## config.mk

```make
export PLATFORM = ihp-sg13g2
export DESIGN_NAME = cpu_mc_control
export DESIGN_NICKNAME = d
export VERILOG_FILES = /design/src/rtl/cpu_mc_control.sv
export SDC_FILE = /design/constraint.sdc
export NUM_CORES = 1
export LEC_CHECK = 0
export BUFFER_PORTS_ARGS = -buffer_cell sg13g2_buf_2
export CAP_MARGIN = 30
export CELL_PAD_IN_SITES_DETAIL_PLACEMENT = 1
export CELL_PAD_IN_SITES_GLOBAL_PLACEMENT = 1
export CORE_UTILIZATION = 30
export DETAILED_ROUTE_END_ITERATION = 10
export HOLD_SLACK_MARGIN = 0.08
export PLACE_DENSITY = 0.8
export SETUP_SLACK_MARGIN = 0.1
export SYNTH_ARGS = -nofsm -noshare
export SYNTH_HDL_FRONTEND = slang
export SYNTH_SLANG_ARGS = --single-unit
```

## constraint.sdc

```tcl
create_clock -name clk -period 1.4 [get_ports clk]
set_input_delay 0.28 -clock clk [delete_from_list [all_inputs] [get_ports clk]]
set_output_delay 0.28 -clock clk [all_outputs]
set_load 0.02 [all_outputs]
```

## src/rtl/cpu_mc_control.sv

```systemverilog
// Multicycle control FSM for the ARM-subset CPU (DP/MEM/B) with memory ready handshake and bus timeout.
// Optional feature: define CPU_MC_CMP_EN to decode cmd 1010 as CMP (SUB, flags only, no writeback).
module cpu_mc_control #(
    parameter int MEM_TIMEOUT = 16
) (
    input  logic        clk,
    input  logic        rst,
    input  logic [31:0] Instr,
    input  logic [3:0]  ALUFlags,
    input  logic        mem_ready,
    output logic        mem_req,
    output logic        MemWrite,
    output logic        IRWrite,
    output logic        PCWrite,
    output logic        RegWrite,
    output logic        AdrSrc,
    output logic        ALUSrcA,
    output logic [1:0]  ALUSrcB,
    output logic [1:0]  ResultSrc,
    output logic [1:0]  ImmSrc,
    output logic [1:0]  RegSrc,
    output logic [1:0]  ALUControl,
    output logic        fault
);

    localparam int TMO_W = $clog2(MEM_TIMEOUT + 1);

    typedef enum logic [3:0] {
        S_FETCH, S_DECODE, S_MEMADR, S_MEMRD, S_MEMWR, S_MEMWB,
        S_EXECR, S_EXECI, S_ALUWB, S_BRANCH, S_FAULT
    } state_t;

    state_t           state, next;
    logic [3:0]       flags;
    logic             condex;
    logic [TMO_W-1:0] wait_cnt;

    logic [1:0] op;
    logic [3:0] cmd;
    logic       rd_pc;
    logic       mem_state;
    logic       timeout;
    logic [1:0] alu_dp;
    logic       cmd_ok;
    logic       cmd_arith;
    logic       cmd_cmp;
    logic       dp_wr;
    logic       unused_instr;

    assign op           = Instr[27:26];
    assign cmd          = Instr[24:21];
    assign rd_pc        = (Instr[15:12] == 4'hf);
    assign unused_instr = ^{Instr[19:16], Instr[11:0]};

    function automatic logic cond_pass(input logic [3:0] c, input logic [3:0] f);
        logic n, z, cy, v;
        {n, z, cy, v} = f;
        case (c)
            4'h0:    return z;
            4'h1:    return !z;
            4'h2:    return cy;
            4'h3:    return !cy;
            4'h4:    return n;
            4'h5:    return !n;
            4'h6:    return v;
            4'h7:    return !v;
            4'h8:    return cy && !z;
            4'h9:    return !cy || z;
            4'ha:    return n == v;
            4'hb:    return n != v;
            4'hc:    return !z && (n == v);
            4'hd:    return z || (n != v);
            default: return 1'b1;
        endcase
    endfunction

    always_comb begin
        alu_dp    = 2'b00;
        cmd_ok    = 1'b0;
        cmd_arith = 1'b0;
        cmd_cmp   = 1'b0;
        case (cmd)
            4'b0100: begin alu_dp = 2'b00; cmd_ok = 1'b1; cmd_arith = 1'b1; end
            4'b0010: begin alu_dp = 2'b01; cmd_ok = 1'b1; cmd_arith = 1'b1; end
            4'b0000: begin alu_dp = 2'b10; cmd_ok = 1'b1; end
            4'b1100: begin alu_dp = 2'b11; cmd_ok = 1'b1; end
`ifdef CPU_MC_CMP_EN
            4'b1010: begin alu_dp = 2'b01; cmd_ok = 1'b1; cmd_arith = 1'b1; cmd_cmp = 1'b1; end
`endif
            default: ;
        endcase
    end

    // Unsupported commands and CMP complete the ALUWB cycle without writing anything back.
    assign dp_wr     = condex && cmd_ok && !cmd_cmp;
    assign mem_state = (state == S_FETCH) || (state == S_MEMRD) || (state == S_MEMWR);
    assign timeout   = mem_state && !mem_ready && (wait_cnt == TMO_W'(MEM_TIMEOUT));

    always_comb begin
        next = state;
        case (state)
            S_FETCH:  if (mem_ready) next = S_DECODE;
            S_DECODE: begin
                case (op)
                    2'b00:   next = Instr[25] ? S_EXECI : S_EXECR;
                    2'b01:   next = S_MEMADR;
                    2'b10:   next = S_BRANCH;
                    default: next = S_FETCH;
                endcase
            end
            S_MEMADR: next = Instr[20] ? S_MEMRD : S_MEMWR;
            S_MEMRD:  if (mem_ready) next = S_MEMWB;
            S_MEMWR:  if (mem_ready) next = S_FETCH;
            S_EXECR:  next = S_ALUWB;
            S_EXECI:  next = S_ALUWB;
            S_MEMWB:  next = S_FETCH;
            S_ALUWB:  next = S_FETCH;
            S_BRANCH: next = S_FETCH;
            S_FAULT:  next = S_FAULT;
            default:  next = S_FETCH;
        endcase
        if (timeout) next = S_FAULT;
    end

    always_ff @(posedge clk or negedge rst) begin
        if (!rst) begin
            state    <= S_FETCH;
            flags    <= 4'h0;
            condex   <= 1'b0;
            wait_cnt <= '0;
        end else begin
            state <= next;
            // Every state change restarts the count, so each memory state begins at zero.
            if (next != state)
                wait_cnt <= '0;
            else if (mem_state && !mem_ready)
                wait_cnt <= wait_cnt + TMO_W'(1);
            if (state == S_DECODE)
                condex <= cond_pass(Instr[31:28], flags);
            if ((state == S_EXECR || state == S_EXECI) && condex && cmd_ok && (Instr[20] || cmd_cmp)) begin
                flags[3:2] <= ALUFlags[3:2];
                if (cmd_arith) flags[1:0] <= ALUFlags[1:0];
            end
        end
    end

    always_comb begin
        mem_req    = 1'b0;
        MemWrite   = 1'b0;
        IRWrite    = 1'b0;
        PCWrite    = 1'b0;
        RegWrite   = 1'b0;
        AdrSrc     = 1'b0;
        ALUSrcA    = 1'b0;
        ALUSrcB    = 2'b00;
        ResultSrc  = 2'b00;
        ImmSrc     = 2'b00;
        RegSrc     = 2'b00;
        ALUControl = 2'b00;
        fault      = 1'b0;
        if (state != S_FAULT) begin
            ImmSrc = op;
            RegSrc = {op == 2'b01, op == 2'b10};
        end
        case (state)
            S_FETCH: begin
                mem_req   = 1'b1;
                IRWrite   = mem_ready;
                PCWrite   = mem_ready;
                ALUSrcA   = 1'b1;
                ALUSrcB   = 2'b10;
                ResultSrc = 2'b10;
            end
            S_DECODE: begin
                ALUSrcA   = 1'b1;
                ALUSrcB   = 2'b10;
                ResultSrc = 2'b10;
            end
            S_MEMADR: ALUSrcB = 2'b01;
            S_MEMRD: begin
                mem_req = 1'b1;
                AdrSrc  = 1'b1;
            end
            S_MEMWR: begin
                mem_req  = 1'b1;
                AdrSrc   = 1'b1;
                MemWrite = condex;
            end
            S_MEMWB: begin
                ResultSrc = 2'b01;
                RegWrite  = condex && !rd_pc;
                PCWrite   = condex && rd_pc;
            end
            S_EXECR: ALUControl = alu_dp;
            S_EXECI: begin
                ALUSrcB    = 2'b01;
                ALUControl = alu_dp;
            end
            S_ALUWB: begin
                RegWrite = dp_wr && !rd_pc;
                PCWrite  = dp_wr && rd_pc;
            end
            S_BRANCH: begin
                ALUSrcB   = 2'b01;
                ResultSrc = 2'b10;
                PCWrite   = condex;
            end
            S_FAULT: fault = 1'b1;
            default: ;
        endcase
        // Reset gates the outputs combinationally so an in-flight write strobe drops at once.
        if (!rst) begin
            mem_req    = 1'b0;
            MemWrite   = 1'b0;
            IRWrite    = 1'b0;
            PCWrite    = 1'b0;
            RegWrite   = 1'b0;
            AdrSrc     = 1'b0;
            ALUSrcA    = 1'b0;
            ALUSrcB    = 2'b00;
            ResultSrc  = 2'b00;
            ImmSrc     = 2'b00;
            RegSrc     = 2'b00;
            ALUControl = 2'b00;
            fault      = 1'b0;
        end
    end

endmodule

```

=== Yosys cells after proc, flatten, opt, wreduce, memory -nomap -nowiden ===
Index checks and enable logic that the tools add are counted.

* Flip-flop bits (word level): 14
* Output and inout port bits: 18
* Logic and storage cells: 117

* Reduce and logical (&&, ||, !) cells: 37
* Equal/unequal tests: 34
* Mux-type cells: 40
* $add $sub $neg: 1

{| class="wikitable"
|+ Operators by type and width
! operator !! number
|-
| $eq 4x4->1 const B || 11
|-
| $eq 4x3->1 const B || 9
|-
| $pmux 4 s7 || 1
|-
| $eq 4x2->1 const B || 5
|-
| $mux 1 || 17
|-
| $mux 2 || 8
|-
| $mux 4 || 4
|-
| $pmux 1 s14 || 1
|-
| $logic_and 1x1->1 || 12
|-
| $logic_not 4->1 || 3
|-
| $pmux 4 s3 || 1
|-
| $mux 5 || 2
|-
| $reduce_or 3->1 || 3
|-
| $eq 4x1->1 const B || 2
|-
| $pmux 2 s2 || 2
|-
| $reduce_or 2->1 || 4
|-
| $logic_not 1->1 || 6
|-
| $pmux 2 s3 || 1
|-
| $add 5x1->5 const B || 1
|-
| $eq 5x5->1 const B || 1
|-
| $logic_or 1x1->1 || 5
|-
| $ne 4x4->1 || 1
|-
| $ne 4x4->1 const B || 1
|-
| $pmux 1 s4 || 1
|-
| 10 further kinds || 10
|}

=== Logic depth before layout (Yosys ltp) ===
Gate-level depths: netlist of run 1.

* Word-level depth: 8
* Mapped depth: 8
* Depth with buffers taken out: 6

=== Least setup slack after synthesis of run 1 ===
OpenSTA, ideal clock, no wires.

* Path type: input port to flip-flop
* From: input mem_ready
* To: register wait_cnt[1]
* Arrival time: 1115 ps
* Stages: 6
* Buffers on the path: 0
* Setup slack: 162 ps
* Data required time: 1278 ps
* Cell sequence: or4_1 -> nor4_2 -> a221oi_1 -> mux2_2 -> nand2_1 -> nor2_1

* Word-level cells in the longest chain between the ends: 6
* Elaborated cells between the ends (all ways): 11
* Those cells by class: 1 x eq/ne; 6 x mux; 4 x reduce/logical

{| class="wikitable"
|+ RTL lines
! what !! RTL line !! RTL
|-
| from (decl) || 10 || <nowiki>input logic mem_ready,</nowiki>
|-
| branches (longest 6 deep; another with $pmux 4 s7) || -- ||
|-
| to (signal assigned) || 137 || <nowiki>wait_cnt <= wait_cnt + TMO_W'(1);</nowiki>
|-
| to (decl) || 36 || <nowiki>logic [TMO_W-1:0] wait_cnt;</nowiki>
|}

Parallel ways; which one is timed is not known.
A chain may end at the register's enable or synchronous reset.

=== Final worst setup path of run 1 ===
* From: register state[3]
* To: register wait_cnt[0]

* Word-level cells in the longest chain between the ends: 8
* Elaborated cells between the ends (all ways): 21
* Those cells by class: 8 x eq/ne; 6 x mux; 7 x reduce/logical

{| class="wikitable"
|+ RTL lines
! what !! RTL line !! RTL
|-
| from (decl) || 33 || <nowiki>state_t state, next;</nowiki>
|-
| from (signal assigned) || 132 || <nowiki>state <= next;</nowiki>
|-
| branches (longest 8 deep; another with $pmux 4 s7) || -- ||
|}

Parallel ways; which one is timed is not known.

==> run_results.csv, run 1 <==
group,metric,value,unit
floorplan,fp.dieW,121,µm
setup_path,reg2regPathDepth,9,
power_and_ir_drop,switching_part_of_the_total_power,37.4,%
timing,final.period_utilization,93.8,%
setup_path,worstSetupPathType,"flop to flop",
global_routing,metal2_grt_util,14.5,%
global_routing,grt_overflow,0,
layout,antennaDiodeCount,0,
clocking,tritoncts,"done",
setup_path,worstPathRequired,1460,ps
clocking,clock_latency,180,ps
synthesis,postSynthCellCount,165,
routing,route.vias.total,1381,
layout,final_non_filler_cells,239,
synthesis,yosys.area.top_type,"dfrbpq_1",
clocking,cts.sink_count,14,
floorplan,core-area,7110,µm²
synthesis,ys.flop_type,"dfrbpq_1",
timing,final.setup_skew,4.05,ps
floorplan,pin_count,57,
place,pre_cts_ws,12.6,ps
worst_hold_path,hold_start,"ALUFlags[0]",
synthesis,synth.yosys.warnings,1,
routing,detail_route.wirelength,5990,µm
global_routing,global_route.usage.metal4,0,%
synthesis,syn-mean-instance-area,13.4,µm²
floorplan,die_ar,14600,µm²
place,placedInstanceArea,2630,µm²
global_routing,grt_most_used_layer,"Metal2",
setup_path,worst_ep_arrival_time,1380,ps
layout,layout_common_cells,"buf_2 (46), buf_1 (25), nor2_1 (13), inv_1 (13)",
synthesis,ys_ff_latch,14,
routing,detail_route.wl_per_cell,25.1,µm
setup_path,regToRegStartpoint,"state[3]",
timing,timing_hold_violations_final,0,
timing,timing.fmax,0.761,GHz
synthesis,synthTopCellsByArea,"dfrbpq_1 (31%), nor2_1 (5.9%), mux2_1 (4.9%), nand3_1 (4.5%), o21ai_1 (4.5%)",
layout,layout-area-overhead-vs-synth,36.3,%
power_and_ir_drop,p_comb_share,55.1,%
clocking,clock-root-buffer,"buf_4",
synthesis,synthDominantCellAreaShare,31.0,%
timing,fanout_violations,0,
place,place.port_buffers,40,
layout,nets,280,
global_routing,pin_count_of_the_biggest_net_entering_global_routing,9,
routing,antenna_violating_nets_post_route,0,
clocking,max-clock-path-buffers,2,
timing,tightestPinTransition,234,ps
setup_path,setup.worst_path.end_class,"flop",
layout,stdcell_area,3020,µm²
power_and_ir_drop,cellLeakagePower,0.246,µW
global_routing,metal3_use_gr,8.67,%
clocking,cts-htree-levels,1,
power_and_ir_drop,power.internal,1370,µW
place,place.gp.congestion,0.516,
timing,final.min_clock_period,1310,ps
setup_path,cp-start-kind,"flop",
clocking,numCtsBuffers,3,
power_and_ir_drop,power.density_cell_area,723,nW/µm²
floorplan,placement_rows,22,
global_routing,grt_first_pass_wirelength,9230,µm
outcome,status,"finished clean",
clocking,clk_transition_reported_paths,50,ps
power_and_ir_drop,design_power_total,2180,µW
power_and_ir_drop,seq_power_share,37.4,%
floorplan,well_tap_count,0,
floorplan,floorplan.die.height,121,µm
worst_hold_path,worstHoldPathCells,2,
place,dpl.hpwl,4470,µm
worst_hold_path,hold_path.class,"input port to flop",
layout,final.fill_count,547,
power_and_ir_drop,peakVddDrop,0.00483,V
timing,grt_setup_unrepaired,"yes",
synthesis,synth.yosys.seq_area_share,31.0,%
timing,max_slew_violation_count,0,
routing,dr.first_iter.drc_count,56,
synthesis,yosys.cell_types.count,31,
routing,detailedRoute.firstPassIterationCount,4,
timing,finalSetupViolCount,0,
setup_path,critical_path.max_fanout,7,
global_routing,grt_pass1_vias,1449,
power_and_ir_drop,p_switching,817,µW
global_routing,grt.total_usage,5.61,%
global_routing,antenna_found_initial,0,
timing,headroom_to_the_max_slew_limit,90.7,%
floorplan,floorplan.initialDensity,31.2,%
synthesis,syn-cell-area,2220,µm²
place,placed_cells_incl_taps,216,
power_and_ir_drop,p_clk_share,7.5,%
timing,worst_slack,86.8,ps
setup_path,timing.critical_path.from,"state[3]",
layout,drive_gt1_share,34.3,%
layout,layout.cells.most_common,"buf_2",
timing,final.hold.worst_slack,287,ps
synthesis,synth_fp_nets,204,
job,cap_violations,0,
routing,avgViaCountPerCell,5.78,
routing,detailed_route_drc_error_count,0,
## worst max-delay path: stages, from the launching register on
cell,delay (ps)
dfrbpq_2,230
buf_1,80
or4_1,210
nor4_2,120
buf_2,130
a21o_1,110
a221oi_1,90
buf_2,110
nand4_1,50
nand3_1,70
## kinds of logic after synthesis
kind of cell | synth area share, %
XOR/XNOR | 5.24
AO/OA/AOI/OAI | 12.6
flip-flops | 31.0
buffers and inverters | 7.62
AND/OR/NAND/NOR | 35.1
multiplexers | 8.44
## cell type report
class,instances,area [µm²],area share (%)
timing repair buffer,78,755,25.0
inverter,15,88.9,2.94
sequential,14,693,23.0
multi-input combinational,129,1440,47.7
clock buffer,3,43.5,1.44
## sequential cells by signal, indices dropped and copies added (netlist names)
register,cells
condex,1
state,4
wait_cnt,5
flags,4
## metrics by stage
step           util [%]  TNS, ps
2_1_floorplan         -        0
3_3_place_gp       37.0        0
3_5_place_dp       37.0        0
4_1_cts            40.1        0
5_1_grt            42.5    -7.49
6_report           42.5        0
## routing by layer
metal,routed length (µm),vias up
Metal2,3300,629
Metal3,2610,20
Metal1,-,732
Metal4,86,0
Metal5,0,-
## path summary, 6_finish.rpt
kind	end	slack [ps]
worst max-delay path	wait_cnt[0]	90
worst min-delay path	flags[0]	290
worst max register to register	wait_cnt[0]	90
worst min register to register	flags[0]	350
max in group asynchronous	wait_cnt[1]	630
min in group asynchronous	state[2]	340
## what timing repair did
action | in CTS | in global routing
setup buffers | 13 | 7
gates resized for setup | 18 | 20
hold buffers | 0 | 0
pin swaps | 6 | 11
endpoints found under the setup margin | 14 | 21
## Yosys cell counts (5+ instances only)
cell type	n
dfrbpq_1	14
nand2b_1	9
nor2_1	18
inv_1	15
nand2_1	9
o21ai_1	11
and2_1	7
a21oi_1	9
nor2b_1	6
mux2_1	6
nand3_1	11
nor4_1	5
## power by group through the flow
stage                     clock, µW  combinational (µW)  sequential (µW)
after floorplan                   0                 714              771
after global placement            0                 894              823
after detailed placement          0                 916              825
after CTS                       166                1070              814
after global routing            182                1320              831
final                           164                1200              816
No activity file was read; power rests on OpenSTA's default activity.
==> inputs of run 2 (changes only) <==
SETUP_SLACK_MARGIN = 0.05   (was 0.1)
clock period = 1.7 ns   (was 1.4 ns; I/O delays follow)
==> run_results.csv, run 2 (synthesis results as in run 1) <==
group,metric,value,unit
setup_path,critical_path.max_fanout,8,
setup_path,setup.worst_path.end_class,"primary output",
job,cap_violations,0,
place,placedInstanceArea,2590,µm²
place,place.port_buffers,40,
global_routing,antenna_found_initial,0,
setup_path,reg2reg_slack,260,ps
global_routing,grt.total_usage,5.24,%
layout,layout_top_registers,"wait_cnt x5, flags x4, state x4",
timing,final.min_clock_period,1590,ps
layout,final.fill_count,550,
outcome,status,"finished clean",
clocking,numCtsBuffers,3,
clocking,clock_latency,180,ps
timing,timing.fmax,0.630,GHz
layout,nets,262,
setup_path,worst_ep_arrival_time,1250,ps
timing,finalSetupViolCount,0,
global_routing,grt_first_pass_wirelength,8660,µm
clocking,clock-root-buffer,"buf_4",
global_routing,grt_pass1_vias,1360,
place,place.gp.congestion,0.516,
routing,detailedRoute.firstPassIterationCount,4,
layout,drive_gt1_share,24.0,%
timing,headroom_to_the_max_slew_limit,89.1,%
routing,antenna_violating_nets_post_route,0,
routing,route.vias.total,1322,
place,pre_cts_ws,214,ps
floorplan,floorplan.die.height,121,µm
clocking,tritoncts,"done",
timing,tightestPinTransition,273,ps
layout,stdcell_area,2690,µm²
timing,final.period_utilization,93.3,%
setup_path,worstSetupPathType,"flop to primary output",
layout,regMostFlops,"wait_cnt",
floorplan,pin_count,57,
layout,layout-area-overhead-vs-synth,21.5,%
power_and_ir_drop,peakVddDrop,0.00315,V
global_routing,pin_count_of_the_biggest_net_entering_global_routing,9,
layout,largest_register_ff_count,5,
clocking,cts-htree-levels,1,
layout,antennaDiodeCount,0,
floorplan,placement_rows,22,
power_and_ir_drop,cellLeakagePower,0.265,µW
clocking,cts.sink_count,14,
timing,setup_total_negative_slack,0,ps
timing,worst_slack,113,ps
routing,avgViaCountPerCell,5.98,
floorplan,core-area,7110,µm²
setup_path,worstPathRequired,1360,ps
layout,layout.cells.most_common,"buf_2",
layout,layout_common_cells,"buf_2 (44), nor2_1 (17), buf_1 (16)",
timing,grt_setup_unrepaired,"yes",
worst_hold_path,hold_path.class,"flop to flop",
floorplan,fp.dieW,121,µm
timing,timing_hold_violations_final,0,
timing,fanout_violations,0,
power_and_ir_drop,power.density_cell_area,590,nW/µm²
timing,max_slew_violation_count,0,
clocking,clk_transition_reported_paths,50,ps
routing,detail_route.wirelength,5580,µm
floorplan,floorplan.initialDensity,31.2,%
routing,detail_route.wl_per_cell,25.3,µm
routing,dr.first_iter.drc_count,58,
clocking,max-clock-path-buffers,2,
floorplan,die_ar,14600,µm²
global_routing,grt_overflow,0,
clocking,cts_hold_repair.buffers,0,
timing,final.setup_skew,0.278,ps
timing,final.hold.worst_slack,348,ps
place,dpl.hpwl,4630,µm
routing,detailed_route_drc_error_count,0,
setup_path,cp-start-kind,"flop",
floorplan,well_tap_count,0,
## run 2: cell count changes in the layout (fill, tap and decap cells not counted), sizes merged
cell	change
buf	-18
## run 2: metrics by stage
step                std cells  total power, µW  utilization (%)
floorplan                 165             1220                -
CTS                       214             1550             37.1
global route              221             1700             37.9
global placement          211             1400             36.4
detailed placement        211             1420             36.4
finish                    221             1590             37.9
## run 2: path summary, 6_finish.rpt
check / from / end / cells after the start
setup / recovery: state[2] / PCWrite / 7
hold reg to reg: flags[0] / flags[0] / 1
max in group asynchronous: rst / flags[1] / 3
setup reg to reg: state[1] / wait_cnt[2] / 7
hold / removal: flags[0] / flags[0] / 1
min in group asynchronous: rst / wait_cnt[4] / 1
## run 2: metal layers
| layer | wire [µm] | vias up | global-route usage [%] |
|---|---|---|---|
| Metal1 | - | 698 | - |
| Metal2 | 3040 | 610 | 13.0 |
| Metal3 | 2500 | 14 | 8.49 |
| Metal4 | 47 | 0 | 0 |
| Metal5 | 0 | - | 0 |
## run 2: critical path, cell delays in order, from the launching register on
cell      delay, ps
dfrbpq_1        260
inv_1           100
nor2_2          170
a22oi_1         130
nor3_1          130
a21oi_1          90
nor2_1           70
buf_2           110
## run 2: power breakdown
| group | total [µW] | internal, µW | switching (µW) |
|---|---|---|---|
| Combinational | 782 | 336 | 446 |
| Clock | 135 | 65.2 | 69.1 |
| Sequential | 672 | 587 | 85.7 |
## run 2: final cells by class
cell class	instances	area (µm²)	area share, %
multi-input cells	129	1360	50.7
flip-flops and latches	14	688	25.5
repair buffers	60	515	19.1
inverters	15	81.6	3.03
clock buffers	3	43.5	1.62
## run 2: timing repair
action                     in CTS  in global routing
setup buffers                   0                  7
setup endpoints to repair       0                  4
resized for setup               0                  4
==> inputs of run 3 (changes only) <==
CELL_PAD_IN_SITES_DETAIL_PLACEMENT = 0   (was 1)
CORE_UTILIZATION = 40   (was 30)
PLACE_DENSITY = 0.9   (was 0.8)
==> run_results.csv, run 3 (synthesis results as in run 1) <==
group,metric,value,unit
floorplan,placement_rows,19,
power_and_ir_drop,power.density_cell_area,577,nW/µm²
worst_hold_path,worstHoldPathCells,1,
place,place.gp.congestion,0.538,
setup_path,worstSetupPathType,"flop to primary output",
routing,detail_route.wl_per_cell,21.3,µm
floorplan,well_tap_count,0,
setup_path,cp-start-kind,"flop",
clocking,cts.sink_count,14,
routing,route.vias.total,1222,
global_routing,grt.total_usage,5.58,%
layout,multi_input_area,1360,µm²
clocking,clock-root-buffer,"buf_4",
floorplan,core-area,5310,µm²
place,dpl.hpwl,3810,µm
timing,timing_hold_violations_final,0,
timing,tightestPinTransition,293,ps
timing,final.setup_skew,1.61,ps
clocking,clock_latency,170,ps
worst_hold_path,hold_start,"flags[1]",
power_and_ir_drop,peakVddDrop,0.00373,V
job,cap_violations,0,
place,placed_cells_incl_taps,209,
clocking,clk_transition_reported_paths,40,ps
power_and_ir_drop,p_clk_share,8.3,%
setup_path,setup.worst_path.end_class,"primary output",
setup_path,worst_ep_arrival_time,1180,ps
routing,detailed_route_drc_error_count,0,
setup_path,reg2regPathDepth,8,
layout,layout-area-overhead-vs-synth,18.7,%
clocking,max-clock-path-buffers,2,
outcome,status,"finished clean",
layout,seqCellArea,686,µm²
clocking,tritoncts,"done",
layout,regMostFlops,"wait_cnt",
clocking,cts_hold_repair.buffers,0,
setup_path,reg2reg_slack,320,ps
timing,final.period_utilization,89.2,%
layout,drive_gt1_share,23.5,%
timing,grt_setup_unrepaired,"yes",
clocking,numCtsBuffers,3,
floorplan,pin_count,57,
routing,detail_route.wirelength,4540,µm
power_and_ir_drop,power.internal,969,µW
power_and_ir_drop,design_power_total,1520,µW
floorplan,die_ar,12000,µm²
floorplan,floorplan.die.height,109,µm
timing,setup_total_negative_slack,0,ps
power_and_ir_drop,seq_power_share,44.3,%
layout,nets,254,
place,place.port_buffers,40,
worst_hold_path,min_to,"flags[1]",
power_and_ir_drop,cellLeakagePower,0.176,µW
floorplan,fp.dieW,109,µm
setup_path,critical_path.max_fanout,8,
timing,final.min_clock_period,1520,ps
layout,largest_register_ff_count,5,
timing,timing.fmax,0.659,GHz
routing,dr.first_iter.drc_count,42,
routing,avgViaCountPerCell,5.74,
floorplan,floorplan.initialDensity,41.7,%
worst_hold_path,hold_path.class,"flop to flop",
layout,layout_top_registers,"wait_cnt x5, flags x4, state x4",
global_routing,grt_overflow,0,
setup_path,regToRegStartpoint,"state[1]",
power_and_ir_drop,p_comb_share,47.4,%
layout,layout.cells.most_common,"buf_2",
timing,finalSetupViolCount,0,
layout,final.fill_count,336,
global_routing,pin_count_of_the_biggest_net_entering_global_routing,9,
layout,layout_common_cells,"buf_2 (42), nor2_1 (17), inv_1 (15)",
timing,max_slew_violation_count,0,
layout,final_non_filler_cells,213,
power_and_ir_drop,switching_part_of_the_total_power,36.1,%
timing,fanout_violations,0,
routing,detailedRoute.firstPassIterationCount,4,
layout,post-route-util,49.5,%
setup_path,worst_r2r_endpoint,"wait_cnt[4]",
timing,final.hold.worst_slack,340,ps
global_routing,antenna_found_initial,0,
power_and_ir_drop,p_switching,547,µW
global_routing,grt_pass1_vias,1273,
layout,antennaDiodeCount,0,
setup_path,worstPathRequired,1360,ps
routing,antenna_violating_nets_post_route,0,
clocking,cts-htree-levels,1,
timing,headroom_to_the_max_slew_limit,88.3,%
global_routing,grt_first_pass_wirelength,7760,µm
[run 3: cell type report]
type                    count  area share (%)
flip-flops and latches     14            26.1
inverters                  15            3.11
clock buffers               3            1.66
repair buffers             52            17.3
multi-input cells         129            51.9
[run 3: what timing repair did]
action / in CTS / in global routing
setup buffers: 0 / 1
setup endpoints to repair: 0 / 3
resized for setup: 0 / 1
[run 3: worst max-delay path by stage]
stage | to | cells after the start | slack (ps) | start
finish | PCWrite | 7 | 180 | state[2]
CTS | RegSrc[1] | 6 | 80 | state[3]
global route | PCWrite | 7 | 30 | state[3]
global placement | wait_cnt[2] | 7 | 240 | mem_ready
detailed placement | wait_cnt[4] | 7 | 230 | mem_ready
floorplan | wait_cnt[1] | 6 | 400 | mem_ready
[run 3: power groups by stage]
stage	sequential, µW	combinational (µW)	clock [µW]
after floorplan	635	588	0
after global placement	679	710	0
after detailed placement	680	714	0
after CTS	674	714	133
after global routing	688	817	143
final	672	719	126
[run 3: routing by layer]
| layer | vias up | routed length, µm | global-route usage (%) |
|---|---|---|---|
| Metal3 | 26 | 1930 | 8.88 |
| Metal5 | - | 0 | 0 |
| Metal1 | 678 | - | - |
| Metal4 | 0 | 145 | 0 |
| Metal2 | 518 | 2470 | 14.1 |
[run 3: metrics by stage]
stage	instance area (µm²)	worst slack (ps)
floorplan	2220	402
global placement	2570	236
detailed placement	2570	233
CTS	2620	79.0
global route	2630	31.7
finish	2630	183
[run 3: worst max-delay path, cell delays in order (launching register included)]
cell,delay (ps)
dfrbpq_1,250
inv_1,90
nor2_2,150
a22oi_1,110
nor3_1,140
a21oi_1,90
nor2_1,60
buf_2,110
